$ cat src/rtl/output_device_bank_pkg.sv
// Shared constants and register-select type for the memory-mapped output device bank.
// The MODE and PULSE_LEN registers sit directly after the channel data registers.
package output_device_bank_pkg;

    localparam int PULSE_CNT_WIDTH = 16;

    typedef enum logic [1:0] {
        REG_NONE,
        REG_DATA,
        REG_MODE,
        REG_PULSE_LEN
    } reg_sel_e;

    function automatic int mode_offset(input int num_devices);
        return num_devices;
    endfunction

    function automatic int pulse_len_offset(input int num_devices);
        return num_devices + 1;
    endfunction

endpackage

$ cat src/rtl/output_device_bank_output_channel.sv
// One output channel: a data register plus a down-counter that clears the data
// when a pulse expires.
module output_channel
    import output_device_bank_pkg::*;
#(
    parameter int DATA_WIDTH = 32
) (
    input  logic                       clk,
    input  logic                       reset,
    input  logic                       wr_en,
    input  logic [DATA_WIDTH-1:0]      data,
    input  logic                       pulse_en,
    input  logic [PULSE_CNT_WIDTH-1:0] pulse_len,
    output logic [DATA_WIDTH-1:0]      data_out,
    output logic                       busy
);

    logic [DATA_WIDTH-1:0]      data_q, data_d;
    logic [PULSE_CNT_WIDTH-1:0] cnt_q, cnt_d;

    // An expiring pulse clears the channel even if pulse mode is dropped on the
    // same edge, so a pulse value is never visible for more than its length.
    always_comb begin
        data_d = data_q;
        cnt_d  = cnt_q;
        if (wr_en) begin
            data_d = data;
            cnt_d  = pulse_en ? pulse_len : '0;
        end else if (cnt_q == PULSE_CNT_WIDTH'(1)) begin
            data_d = '0;
            cnt_d  = '0;
        end else if (!pulse_en) begin
            cnt_d  = '0;
        end else if (cnt_q != '0) begin
            cnt_d  = cnt_q - PULSE_CNT_WIDTH'(1);
        end
    end

    always_ff @(posedge clk or posedge reset) begin
        if (reset) begin
            data_q <= '0;
            cnt_q  <= '0;
        end else begin
            data_q <= data_d;
            cnt_q  <= cnt_d;
        end
    end

    assign data_out = data_q;
    assign busy     = (cnt_q != '0);

endmodule

$ cat src/rtl/output_device_bank.sv
// Bank of memory-mapped output channels with MODE/PULSE_LEN control registers
// and a registered readback path.
module output_device_bank
    import output_device_bank_pkg::*;
#(
    parameter int NUM_DEVICES = 4,
    parameter int DATA_WIDTH  = 32,
    parameter int ADDR_WIDTH  = 16,
    parameter int BASE_ADDR   = 0
) (
    input  logic                              clk,
    input  logic                              reset,
    input  logic [ADDR_WIDTH-1:0]             address,
    input  logic [DATA_WIDTH-1:0]             value,
    input  logic                              is_write,
    input  logic                              is_read,
    output logic [DATA_WIDTH-1:0]             read_value,
    output logic                              read_valid,
    output logic [NUM_DEVICES*DATA_WIDTH-1:0] device_values,
    output logic [NUM_DEVICES-1:0]            busy
);

    localparam int MODE_OFF = mode_offset(NUM_DEVICES);
    localparam int PLEN_OFF = pulse_len_offset(NUM_DEVICES);

    logic [ADDR_WIDTH:0]        offset_ext;
    logic [ADDR_WIDTH-1:0]      offset;
    reg_sel_e                   sel;
    logic [NUM_DEVICES-1:0]     chan_wr;

    logic [NUM_DEVICES-1:0]     mode_q, mode_d;
    logic [PULSE_CNT_WIDTH-1:0] pulse_len_q, pulse_len_d;
    logic [DATA_WIDTH-1:0]      read_value_q, read_value_d;
    logic                       read_valid_q, read_valid_d;
    logic [DATA_WIDTH-1:0]      rd_data;
    logic [DATA_WIDTH-1:0]      ch_data [NUM_DEVICES];

    // The extra top bit flags addresses below BASE_ADDR as a borrow.
    assign offset_ext = {1'b0, address} - {1'b0, ADDR_WIDTH'(BASE_ADDR)};
    assign offset     = offset_ext[ADDR_WIDTH-1:0];

    always_comb begin
        sel = REG_NONE;
        if (!offset_ext[ADDR_WIDTH]) begin
            if (offset < ADDR_WIDTH'(NUM_DEVICES)) begin
                sel = REG_DATA;
            end else if (offset == ADDR_WIDTH'(MODE_OFF)) begin
                sel = REG_MODE;
            end else if (offset == ADDR_WIDTH'(PLEN_OFF)) begin
                sel = REG_PULSE_LEN;
            end
        end
    end

    always_comb begin
        chan_wr = '0;
        for (int i = 0; i < NUM_DEVICES; i++) begin
            chan_wr[i] = is_write && (sel == REG_DATA) && (offset == ADDR_WIDTH'(i));
        end
    end

    always_comb begin
        mode_d      = mode_q;
        pulse_len_d = pulse_len_q;
        if (is_write && sel == REG_MODE) begin
            mode_d = value[NUM_DEVICES-1:0];
        end
        if (is_write && sel == REG_PULSE_LEN) begin
            pulse_len_d = value[PULSE_CNT_WIDTH-1:0];
        end
    end

    // Read mux sees pre-edge register contents, giving read-before-write ordering.
    always_comb begin
        rd_data = '0;
        case (sel)
            REG_DATA: begin
                for (int i = 0; i < NUM_DEVICES; i++) begin
                    if (offset == ADDR_WIDTH'(i)) begin
                        rd_data = ch_data[i];
                    end
                end
            end
            REG_MODE:      rd_data = DATA_WIDTH'(mode_q);
            REG_PULSE_LEN: rd_data = DATA_WIDTH'(pulse_len_q);
            default:       rd_data = '0;
        endcase
    end

    assign read_value_d = is_read ? rd_data : read_value_q;
    assign read_valid_d = is_read;

    always_ff @(posedge clk or posedge reset) begin
        if (reset) begin
            mode_q       <= '0;
            pulse_len_q  <= '0;
            read_value_q <= '0;
            read_valid_q <= 1'b0;
        end else begin
            mode_q       <= mode_d;
            pulse_len_q  <= pulse_len_d;
            read_value_q <= read_value_d;
            read_valid_q <= read_valid_d;
        end
    end

    // Channels see the post-write MODE so a cleared bit cancels the pulse on the same edge.
    generate
        for (genvar gi = 0; gi < NUM_DEVICES; gi++) begin : g_chan
            output_channel #(
                .DATA_WIDTH (DATA_WIDTH)
            ) u_chan (
                .clk       (clk),
                .reset     (reset),
                .wr_en     (chan_wr[gi]),
                .data      (value),
                .pulse_en  (mode_d[gi]),
                .pulse_len (pulse_len_q),
                .data_out  (ch_data[gi]),
                .busy      (busy[gi])
            );
            assign device_values[gi*DATA_WIDTH +: DATA_WIDTH] = ch_data[gi];
        end
    endgenerate

    assign read_value = read_value_q;
    assign read_valid = read_valid_q;

endmodule

$ cat config.mk
export PLATFORM = ihp-sg13g2
export DESIGN_NAME = output_device_bank
export DESIGN_NICKNAME = d
export VERILOG_FILES = /design/src/rtl/output_device_bank_pkg.sv /design/src/rtl/output_device_bank_output_channel.sv /design/src/rtl/output_device_bank.sv
export SDC_FILE = /design/constraint.sdc
export NUM_CORES = 1
export LEC_CHECK = 0
export BUFFER_PORTS_ARGS = -buffer_cell sg13g2_buf_2
export CAP_MARGIN = 0
export CELL_PAD_IN_SITES_DETAIL_PLACEMENT = 0
export CELL_PAD_IN_SITES_GLOBAL_PLACEMENT = 1
export CORE_MARGIN = 20
export CORE_UTILIZATION = 40
export DETAILED_ROUTE_END_ITERATION = 6
export PLACE_DENSITY = 0.82
export SYNTH_ARGS = -nofsm -noshare
export SYNTH_HDL_FRONTEND = slang
export SYNTH_SLANG_ARGS = --single-unit
$ cat constraint.sdc
create_clock -name clk -period 8.8 [get_ports clk]
set_clock_uncertainty 0.2 [all_clocks]
set_input_delay 1.76 -clock clk [delete_from_list [all_inputs] [get_ports clk]]
set_output_delay 1.76 -clock clk [all_outputs]
set_load 0.02 [all_outputs]
==> results of run 1 <==
[critical path, stage by stage]
cell	delay, ns
buf_2	0.06
nor4_2	0.15
and4_1	0.30
buf_1	0.19
a22oi_1	0.32
buf_1	0.23
buf_1	0.17
buf_1	0.19
a22oi_1	0.13
inv_1	0.06
[layer usage]
layer   track usage (%)  part of all wire, %
Metal2             21.1                   50
Metal4            0.188                  3.1
Metal5                0                0.023
Metal3             14.9                   47
[sequential cells by signal (all words and copies together), names as in the netlist]
register                count
mode_q                      4
pulse_len_q                16
g_chan.u_chan.cnt_q        64
read_valid                  1
read_value                 32
g_chan.u_chan.data_out    128
[layout make-up]
type	instances	area (um^2)	area share, %
Inverter	163	887	3.51
Clock buffer	42	1690	6.68
Multi-Input combinational cell	675	7800	30.9
Sequential cell	245	12000	47.5
Timing Repair Buffer	343	2880	11.4
[power groups by stage]
stage | Combinational [mW] | Clock (mW) | Sequential (mW)
5_1_grt | 0.0747 | 0.972 | 1.52
3_5_place_dp | 0.0692 | 0 | 1.53
3_3_place_gp | 0.0684 | 0 | 1.53
4_1_cts | 0.0694 | 0.937 | 1.52
2_1_floorplan | 0.0304 | 0 | 1.55
6_report | 0.0692 | 0.935 | 1.52
[how the worst min path moves through the flow]
stage,slack [ns],endpoint,startpoint,cells past startpoint
2_1_floorplan,0.07,g_chan[0].u_chan.cnt_q[15],g_chan[0].u_chan.cnt_q[15],2
3_3_place_gp,0.09,read_value[16],read_value[16],2
3_5_place_dp,0.09,read_value[20],read_value[20],2
4_1_cts,0.1,read_value[20],read_value[20],2
5_1_grt,0.11,read_value[22],read_value[22],2
6_report,0.1,read_value[21],read_value[21],2
[logic make-up after synthesis]
logic type             after synthesis
buffers and inverters              280
AND/OR/NAND/NOR                    270
AO/OA/AOI/OAI                      268
flip-flops                         245
multiplexers                       108
XOR/XNOR                            29
[placed cells by master (no fill, tap or decap), types with 13 or more instances in the layout]
| cell type | count |
|---|---|
| buf_2 | 216 |
| and3_1 | 19 |
| inv_1 | 163 |
| buf_1 | 127 |
| dfrbpq_1 | 245 |
| a21oi_1 | 43 |
| xnor2_1 | 14 |
| nand2b_1 | 27 |
| nor4_1 | 15 |
| nand3_1 | 29 |
| buf_16 | 32 |
| a22oi_1 | 191 |
| nand4_1 | 13 |
| xor2_1 | 15 |
| nor2_1 | 32 |
| nand2_1 | 32 |
| and2_1 | 40 |
| nor3_1 | 18 |
| mux2_1 | 108 |
| o21ai_1 | 31 |
==> impl_metrics.json, run 1 <==
{
  "hold_viol_final": 0,
  "core_um2": 53900,
  "synth_top_area_share_pct": 54.8,
  "metal4_length_mm": 1.64,
  "place_ws_ns": 4.89,
  "cts.sinks": 245,
  "cts-buffers-inserted": 40,
  "fin_area_um2": 25300,
  "drt-total-wl_mm": 52.2,
  "synth_xor_area_share_pct": 1.92,
  "layout.nets": 1520,
  "leakage_nw": 1950,
  "synth_area_leaders": "dfrbpq_1 55%, a22oi_1 9.5%, mux2_1 8.9%",
  "fin_total_pwr_mw": 2.52,
  "endpoint_kind": "flop",
  "grt_pass1_vias": 10000,
  "grt_max_degree": 9,
  "fin_crit_ns": 3.63,
  "reg2reg_depth": 8,
  "min_path_type": "flop to flop",
  "grt_setup_unrepaired": "false",
  "cts_root_buffer": "buf_8",
  "slew_headroom_pct": 79.6,
  "ys_ff_latch": 245,
  "fmax_ghz": 0.276,
  "syn2layout_area_growth_pct": 15.3,
  "wl_per_cell_um": 35.6,
  "fin_util_pct": 46.9,
  "antenna_cells": 0,
  "ctsResizeCount": 0,
  "grt_pass1_wl_mm": 77.7,
  "start_util_pct": 40.6,
  "clock_latency_ns": 0.29,
  "postCtsSetupRepairBufs": 0,
  "fin_cells": 1468,
  "antenna_found_initial": 0,
  "crit_start": "address[11]",
  "antenna_left": 0,
  "setup_ws_ns": 5.17,
  "dieArea_um2": 75100,
  "metal2Wirelength_mm": 26.2,
  "swShare_pct": 14.7,
  "critPathRequiredTime_ns": 8.76,
  "yosysMostFrequentCell": "dfrbpq_1",
  "portBuffers": 216,
  "dpl.cell_count": 1426,
  "switchingPower_mw": 0.372,
  "synth_compound_area_share_pct": 12.7,
  "synth_top_cell_by_area": "dfrbpq_1",
  "drv_cap": 0,
  "via_per_inst": 6.68,
  "place_hpwl_mm": 41.4,
  "startpoint_type": "input port",
  "synth_area_um2": 21900,
  "cts-htree-levels": 3,
  "dieWidth_um": 274,
  "dr_wl_metal3_mm": 24.3,
  "ys_seq_area_share_pct": 54.8,
  "die-height_um": 274,
  "pin_count": 217,
  "drv_fanout": 0,
  "min_period_over_period_pct": 41.2,
  "clkPwrFrac_pct": 37.1,
  "syn-instance-count": 1200,
  "yosys.area_share.simple_pct": 12.0,
  "syn_nets": 1252,
  "yosysWarnings": 1,
  "power_frac_seq_pct": 60.2,
  "via_count": 9805,
  "peakVddDrop_uv": 2890,
  "internal-power_mw": 2.15,
  "cts.clk_slew.worst_paths_ns": 0.02,
  "overflow": 0,
  "drt_iter0_markers": 482,
  "hold_buffers": 0,
  "reg2reg_from": "g_chan[0].u_chan.cnt_q[10]",
  "timing.hold.ws_ns": 0.0953,
  "path_class": "input port to flop",
  "crit_path_end": "g_chan[0].u_chan.data_out[27]",
  "drive_gt1_share_pct": 18.1,
  "reg2reg_setup_slack_ns": 6.65,
  "synth_comb_area_leader": "compound AO/OA/AOI/OAI gates",
  "final_max_slew_viol_count": 0,
  "worstMarginPinSlew_ns": 0.512,
  "n_fill_cell": 3081,
  "avgSynthCellArea_um2": 18.3,
  "setup-violations-final": 0,
  "gp_congestion": 0.585,
  "muxShareOfSynthArea_pct": 8.95,
  "synthTopCellsByCount": "245 x dfrbpq_1, 191 x a22oi_1, 163 x inv_1, 108 x mux2_1, 44 x buf_1",
  "cts_max_path_buffers": 3,
  "synth.distinct_cells": 33,
  "p_per_area_nw_per_um2": 99.9,
  "firstDrtPassIters": 4,
  "cp.arrival_ns": 3.59,
  "critPathMaxFanout": 8,
  "route.detailed.drc": 0,
  "synth_ff_type": "dfrbpq_1",
  "nWellTaps": 0,
  "outcome": "complete, no violations",
  "rr_endpoint": "g_chan[0].u_chan.data_out[27]",
  "grtUsageTotal_pct": 8.88,
  "cts_tree": "built",
  "placed_cell_area_um2": 23600,
  "combPwrFrac_pct": 2.7,
  "setup-tns-final_ns": 0,
  "rows": 61
}
Note: power is estimated with default switching activity, not from simulation.
==> run 2, diff against run 1 <==
Settings changed: ABC_AREA set to 1, PLACE_DENSITY 0.82 to 0.84.
Clock period 8.8 ns to 3.6 ns, I/O delays scaled along.
==> impl_metrics.json, run 2 <==
{
  "outcome": "complete, no violations",
  "combPwrFrac_pct": 3.5,
  "reg2reg_depth": 8,
  "die-height_um": 274,
  "setup-tns-final_ns": 0,
  "grt_max_degree": 9,
  "synth_area_um2": 21900,
  "drive_gt1_share_pct": 16.2,
  "drv_fanout": 0,
  "hold_depth": 2,
  "cts_max_path_buffers": 3,
  "swShare_pct": 15.5,
  "setup-violations-final": 0,
  "ys_ff_latch": 245,
  "via_per_inst": 6.14,
  "dieWidth_um": 274,
  "internal-power_mw": 5.30,
  "hold_buffers": 0,
  "synth_top_cell_by_area": "dfrbpq_1",
  "final_cell_mix": "247 x nand2_1, 245 x dfrbpq_1, 219 x buf_2",
  "via_count": 10900,
  "avgSynthCellArea_um2": 15.0,
  "critPathMaxFanout": 8,
  "place_hpwl_mm": 44.8,
  "fmax_ghz": 0.380,
  "hold_viol_final": 0,
  "cts_root_buffer": "buf_8",
  "drt_iter0_markers": 579,
  "slew_headroom_pct": 73.1,
  "worstMarginPinSlew_ns": 0.674,
  "postCtsSetupRepairBufs": 0,
  "yosysWarnings": 1,
  "leakage_nw": 1900,
  "gp_congestion": 0.581,
  "layout_commonest_cell": "nand2_1",
  "min_period_over_period_pct": 73.1,
  "syn_nets": 1514,
  "yosysMostFrequentCell": "nand2_1",
  "pin_count": 217,
  "drt-total-wl_mm": 55.9,
  "startpoint_type": "input port",
  "switchingPower_mw": 0.972,
  "syn2layout_area_growth_pct": 17.5,
  "grt_setup_unrepaired": "false",
  "cts.clk_slew.worst_paths_ns": 0.02,
  "final_max_slew_viol_count": 0,
  "peakVddDrop_uv": 6410,
  "portBuffers": 216,
  "synth_top_area_share_pct": 54.7,
  "nWellTaps": 0,
  "wl_per_cell_um": 31.6,
  "cp.arrival_ns": 2.58,
  "drv_cap": 0,
  "antenna_left": 0,
  "route.detailed.drc": 0,
  "clkPwrFrac_pct": 36.6,
  "largest_register_ffs": 128,
  "firstDrtPassIters": 4,
  "synth_area_leaders": "dfrbpq_1 55%, nand2_1 8.2%, o21ai_1 8.1%",
  "p_per_area_nw_per_um2": 243,
  "endpoint_kind": "flop",
  "overflow": 0,
  "dieArea_um2": 75200,
  "layout.nets": 1823,
  "start_util_pct": 40.7,
  "antenna_cells": 0,
  "multi_input_area_um2": 8230,
  "synth.distinct_cells": 30,
  "register_area_um2": 12000,
  "min_path_type": "flop to flop",
  "rows": 61,
  "cts-htree-levels": 3,
  "antenna_found_initial": 0,
  "cts.sinks": 245,
  "ys_seq_area_share_pct": 54.7,
  "grt_pass1_wl_mm": 83.5,
  "fin_total_pwr_mw": 6.28,
  "core_um2": 53900,
  "grt_pass1_vias": 11100,
  "synth_ff_type": "dfrbpq_1",
  "cts_tree": "built",
  "grtUsageTotal_pct": 9.54,
  "clock_latency_ns": 0.29,
  "synthTopCellsByCount": "247 x nand2_1, 245 x dfrbpq_1, 195 x o21ai_1, 176 x nor2_1, 162 x inv_1",
  "n_fill_cell": 3159,
  "fin_crit_ns": 2.63,
  "path_class": "input port to flop",
  "cts-buffers-inserted": 40,
  "syn-instance-count": 1462,
  "power_frac_seq_pct": 59.8,
  "critPathRequiredTime_ns": 3.55,
  "ctsResizeCount": 0
}
-- run 2: cell count changes after synthesis, moves of 79 or more --
cell	delta
nor2_1	+144
a22oi_1	-174
nand2_1	+215
o21ai_1	+164
nand3_1	+79
mux2_1	-108
-- run 2: final timing paths --
path	from	endpoint	slack, ns
hold / removal	pulse_len_q[6]	pulse_len_q[6]	0.09
min in group asynchronous	reset	mode_q[3]	0.64
hold reg to reg	pulse_len_q[6]	pulse_len_q[6]	0.09
setup reg to reg	g_chan[2].u_chan.cnt_q[11]	g_chan[2].u_chan.cnt_q[4]	1.20
max in group asynchronous	reset	g_chan[1].u_chan.data_out[13]	1.81
setup / recovery	address[10]	g_chan[1].u_chan.data_out[16]	0.97
-- run 2: cells by family (layout without fill, tap and decap cells) --
group / count (synthesis) / count (layout) / synth area share (%)
AOI/OAI and AO/OA: 273 / 273 / 11.5
DFF: 245 / 245 / 54.7
and+or+nand+nor: 675 / 675 / 24.9
buffers and inverters: 252 / 561 / 7.81
xor gates and xnor gates: 17 / 17 / 1.12
-- run 2: metal layers --
metal	up-vias	routed length, um	global-route usage, %
Metal1	5538	-	-
Metal2	5090	28100	22.6
Metal3	248	26200	16.1
Metal4	2	1700	0.0511
Metal5	-	6	0
-- run 2: area by class of cell --
cell class / count / share of cell area (%)
Sequential cell: 245 / 46.5
Clock buffer: 42 / 6.54
Multi-Input combinational cell: 965 / 31.9
Timing Repair Buffer: 355 / 11.5
Inverter: 164 / 3.50
-- run 2: power by group through the flow --
stage / sequential [mW] / combinational (mW) / clock (mW)
after floorplan: 3.81 / 0.109 / 0
after global placement: 3.78 / 0.218 / 0
after detailed placement: 3.78 / 0.220 / 0
after CTS: 3.75 / 0.222 / 2.29
after global routing: 3.76 / 0.243 / 2.39
final: 3.76 / 0.221 / 2.30
-- run 2: worst max-delay path, cell delays in order --
cell and delay [ns]:
buf_2 0.06, nor2_1 0.07, nand2_1 0.06, nor2_1 0.12, nand2_1 0.07, nor2_1 0.14, nand2_2 0.20, nor2_1 0.27
inv_1 0.23, buf_1 0.19, buf_1 0.16, buf_1 0.17, o21ai_1 0.12
-- run 2: through the flow --
stage | std cells | hold slack [ns] | area (um^2) | setup slack (ns) | util [%]
after global routing | 1771 | 0.104 | 25800 | 0.729 | 47.9
after floorplan | 1462 | 0.0679 | 21900 | 0.375 | -
after global placement | 1729 | 0.0797 | 24100 | 0.795 | 44.7
after detailed placement | 1729 | 0.0815 | 24100 | 0.699 | 44.7
final | 1771 | 0.0889 | 25800 | 0.969 | 47.9
after CTS | 1771 | 0.0888 | 25800 | 1.00 | 47.9
==> run 3, diff against run 2 <==
Settings changed: PLACE_DENSITY 0.84 to 0.87.
Clock period 3.6 ns to 2.1 ns, I/O delays scaled along.
==> impl_metrics.json, run 3 (synthesized netlist as in run 2, its figures left out) <==
{
  "use_metal2_pct": 23.8,
  "via_per_inst": 6.17,
  "cp.arrival_ns": 1.34,
  "syn2layout_area_growth_pct": 21.1,
  "slew_headroom_pct": 86.9,
  "via_count": 11300,
  "metal3_usage_pct": 15.4,
  "leakage_nw": 1870,
  "wl_per_cell_um": 30.8,
  "fmax_ghz": 0.509,
  "cts_root_buffer": "buf_8",
  "reg2reg_setup_slack_ns": 0.35,
  "cts-htree-levels": 3,
  "cts-buffers-inserted": 40,
  "dieWidth_um": 274,
  "grtUsageTotal_pct": 9.58,
  "n_fill_cell": 3122,
  "startpoint_type": "flop",
  "gp_congestion": 0.581,
  "antenna_left": 0,
  "dieArea_um2": 75200,
  "p_per_area_nw_per_um2": 405,
  "firstDrtPassIters": 5,
  "overflow": 0,
  "antenna_found_initial": 0,
  "reg2reg_depth": 8,
  "reg2reg_from": "g_chan[2].u_chan.cnt_q[1]",
  "grt_pass1_vias": 11200,
  "hold_start": "pulse_len_q[5]",
  "grt_max_degree": 9,
  "rows": 61,
  "antenna_cells": 0,
  "peakVddDrop_uv": 13300,
  "portBuffers": 216,
  "final_max_slew_viol_count": 0,
  "path_class": "flop to output port",
  "hold_depth": 2,
  "rr_endpoint": "g_chan[2].u_chan.cnt_q[4]",
  "final_cell_mix": "247 x nand2_1, 245 x dfrbpq_1, 241 x buf_2",
  "fin_area_um2": 26600,
  "metal4_usage_pct": 0,
  "nWellTaps": 0,
  "outcome": "complete, no violations",
  "cts_max_path_buffers": 3,
  "critPathMaxFanout": 4,
  "layout.nets": 1877,
  "hold_viol_final": 0,
  "drt_iter0_markers": 656,
  "critPathRequiredTime_ns": 1.48,
  "endpoint_kind": "output port",
  "drive_gt1_share_pct": 18.6,
  "cts.clk_slew.worst_paths_ns": 0.02,
  "pin_count": 217,
  "placed_cell_area_um2": 24800,
  "die-height_um": 274,
  "min_period_over_period_pct": 93.5,
  "grt_pass1_wl_mm": 84.0,
  "core_um2": 53900,
  "worstMarginPinSlew_ns": 0.328,
  "grt_setup_unrepaired": "false",
  "route.detailed.drc": 0,
  "hold_buffers": 0,
  "drv_cap": 0,
  "min_path_type": "flop to flop",
  "place_hpwl_mm": 45.0,
  "drt-total-wl_mm": 56.3,
  "fin_crit_ns": 1.96,
  "setup-tns-final_ns": 0,
  "largest_register_ffs": 128,
  "busiest_layer": "Metal2",
  "cts.sinks": 245,
  "drv_fanout": 0,
  "clock_latency_ns": 0.29,
  "layout_commonest_cell": "nand2_1",
  "worstHoldEndpoint": "pulse_len_q[5]",
  "start_util_pct": 40.7,
  "cts_tree": "built",
  "setup-violations-final": 0
}
-- run 3: cell types whose count changed in the layout (fill, tap and decap cells not counted), sizes merged --
cell	previous run	this run
buf	397	451
-- run 3: per-layer routing --
| layer | wire length [um] | part of all wire [%] |
|---|---|---|
| Metal2 | 29200 | 52 |
| Metal5 | 0 | 0 |
| Metal4 | 1730 | 3.1 |
| Metal3 | 25300 | 45 |
-- run 3: per-stage QoR --
| stage | hold slack (ns) | setup WS (ns) | total power, mW | cells | utilization, % |
|---|---|---|---|---|---|
| final | 0.0924 | 0.136 | 10.8 | 1825 | 49.3 |
| after global routing | 0.0763 | 0.0109 | 11.0 | 1825 | 49.3 |
| after CTS | 0.0775 | 0.00377 | 10.8 | 1821 | 49.2 |
| after detailed placement | 0.0837 | -0.0780 | 6.86 | 1778 | 46.1 |
| after global placement | 0.0843 | -0.116 | 6.86 | 1778 | 46.1 |
| after floorplan | 0.0679 | 0.194 | 6.69 | 1462 | - |
-- run 3: worst max-delay path, cell delays in order (launching register included) --
cell	delay, ns
dfrbpq_1	0.20
nor2_2	0.11
nand3b_1	0.20
nor2_2	0.09
nand3_1	0.13
nand2b_2	0.18
buf_2	0.14
-- run 3: power by group --
group,internal (mW),switching (mW)
logic,0.140,0.238
registers,6.40,0.0445
clock network,2.56,1.37
-- run 3: how the worst max path moves through the flow --
stage	startpoint	end
2_1_floorplan	reset	g_chan[0].u_chan.cnt_q[0]
3_3_place_gp	address[4]	g_chan[0].u_chan.data_out[0]
3_5_place_dp	address[4]	g_chan[0].u_chan.data_out[5]
4_1_cts	g_chan[1].u_chan.cnt_q[0]	busy[1]
5_1_grt	g_chan[1].u_chan.cnt_q[0]	busy[1]
6_report	g_chan[1].u_chan.cnt_q[0]	busy[1]
-- run 3: timing repair --
action	CTS	global route
pin swaps	2	3
setup buffers	1	4
endpoints found under the setup margin	2	3
resized for setup	0	3
endpoints found under the hold margin	0	0
-- run 3: area by class of cell --
cell class                      instances  area, um^2  area share, %
Multi-Input combinational cell        965        8240           31.0
Inverter                              164         905           3.41
Clock buffer                           42        1690           6.35
Sequential cell                       245       12000           45.2
Timing Repair Buffer                  409        3730           14.0
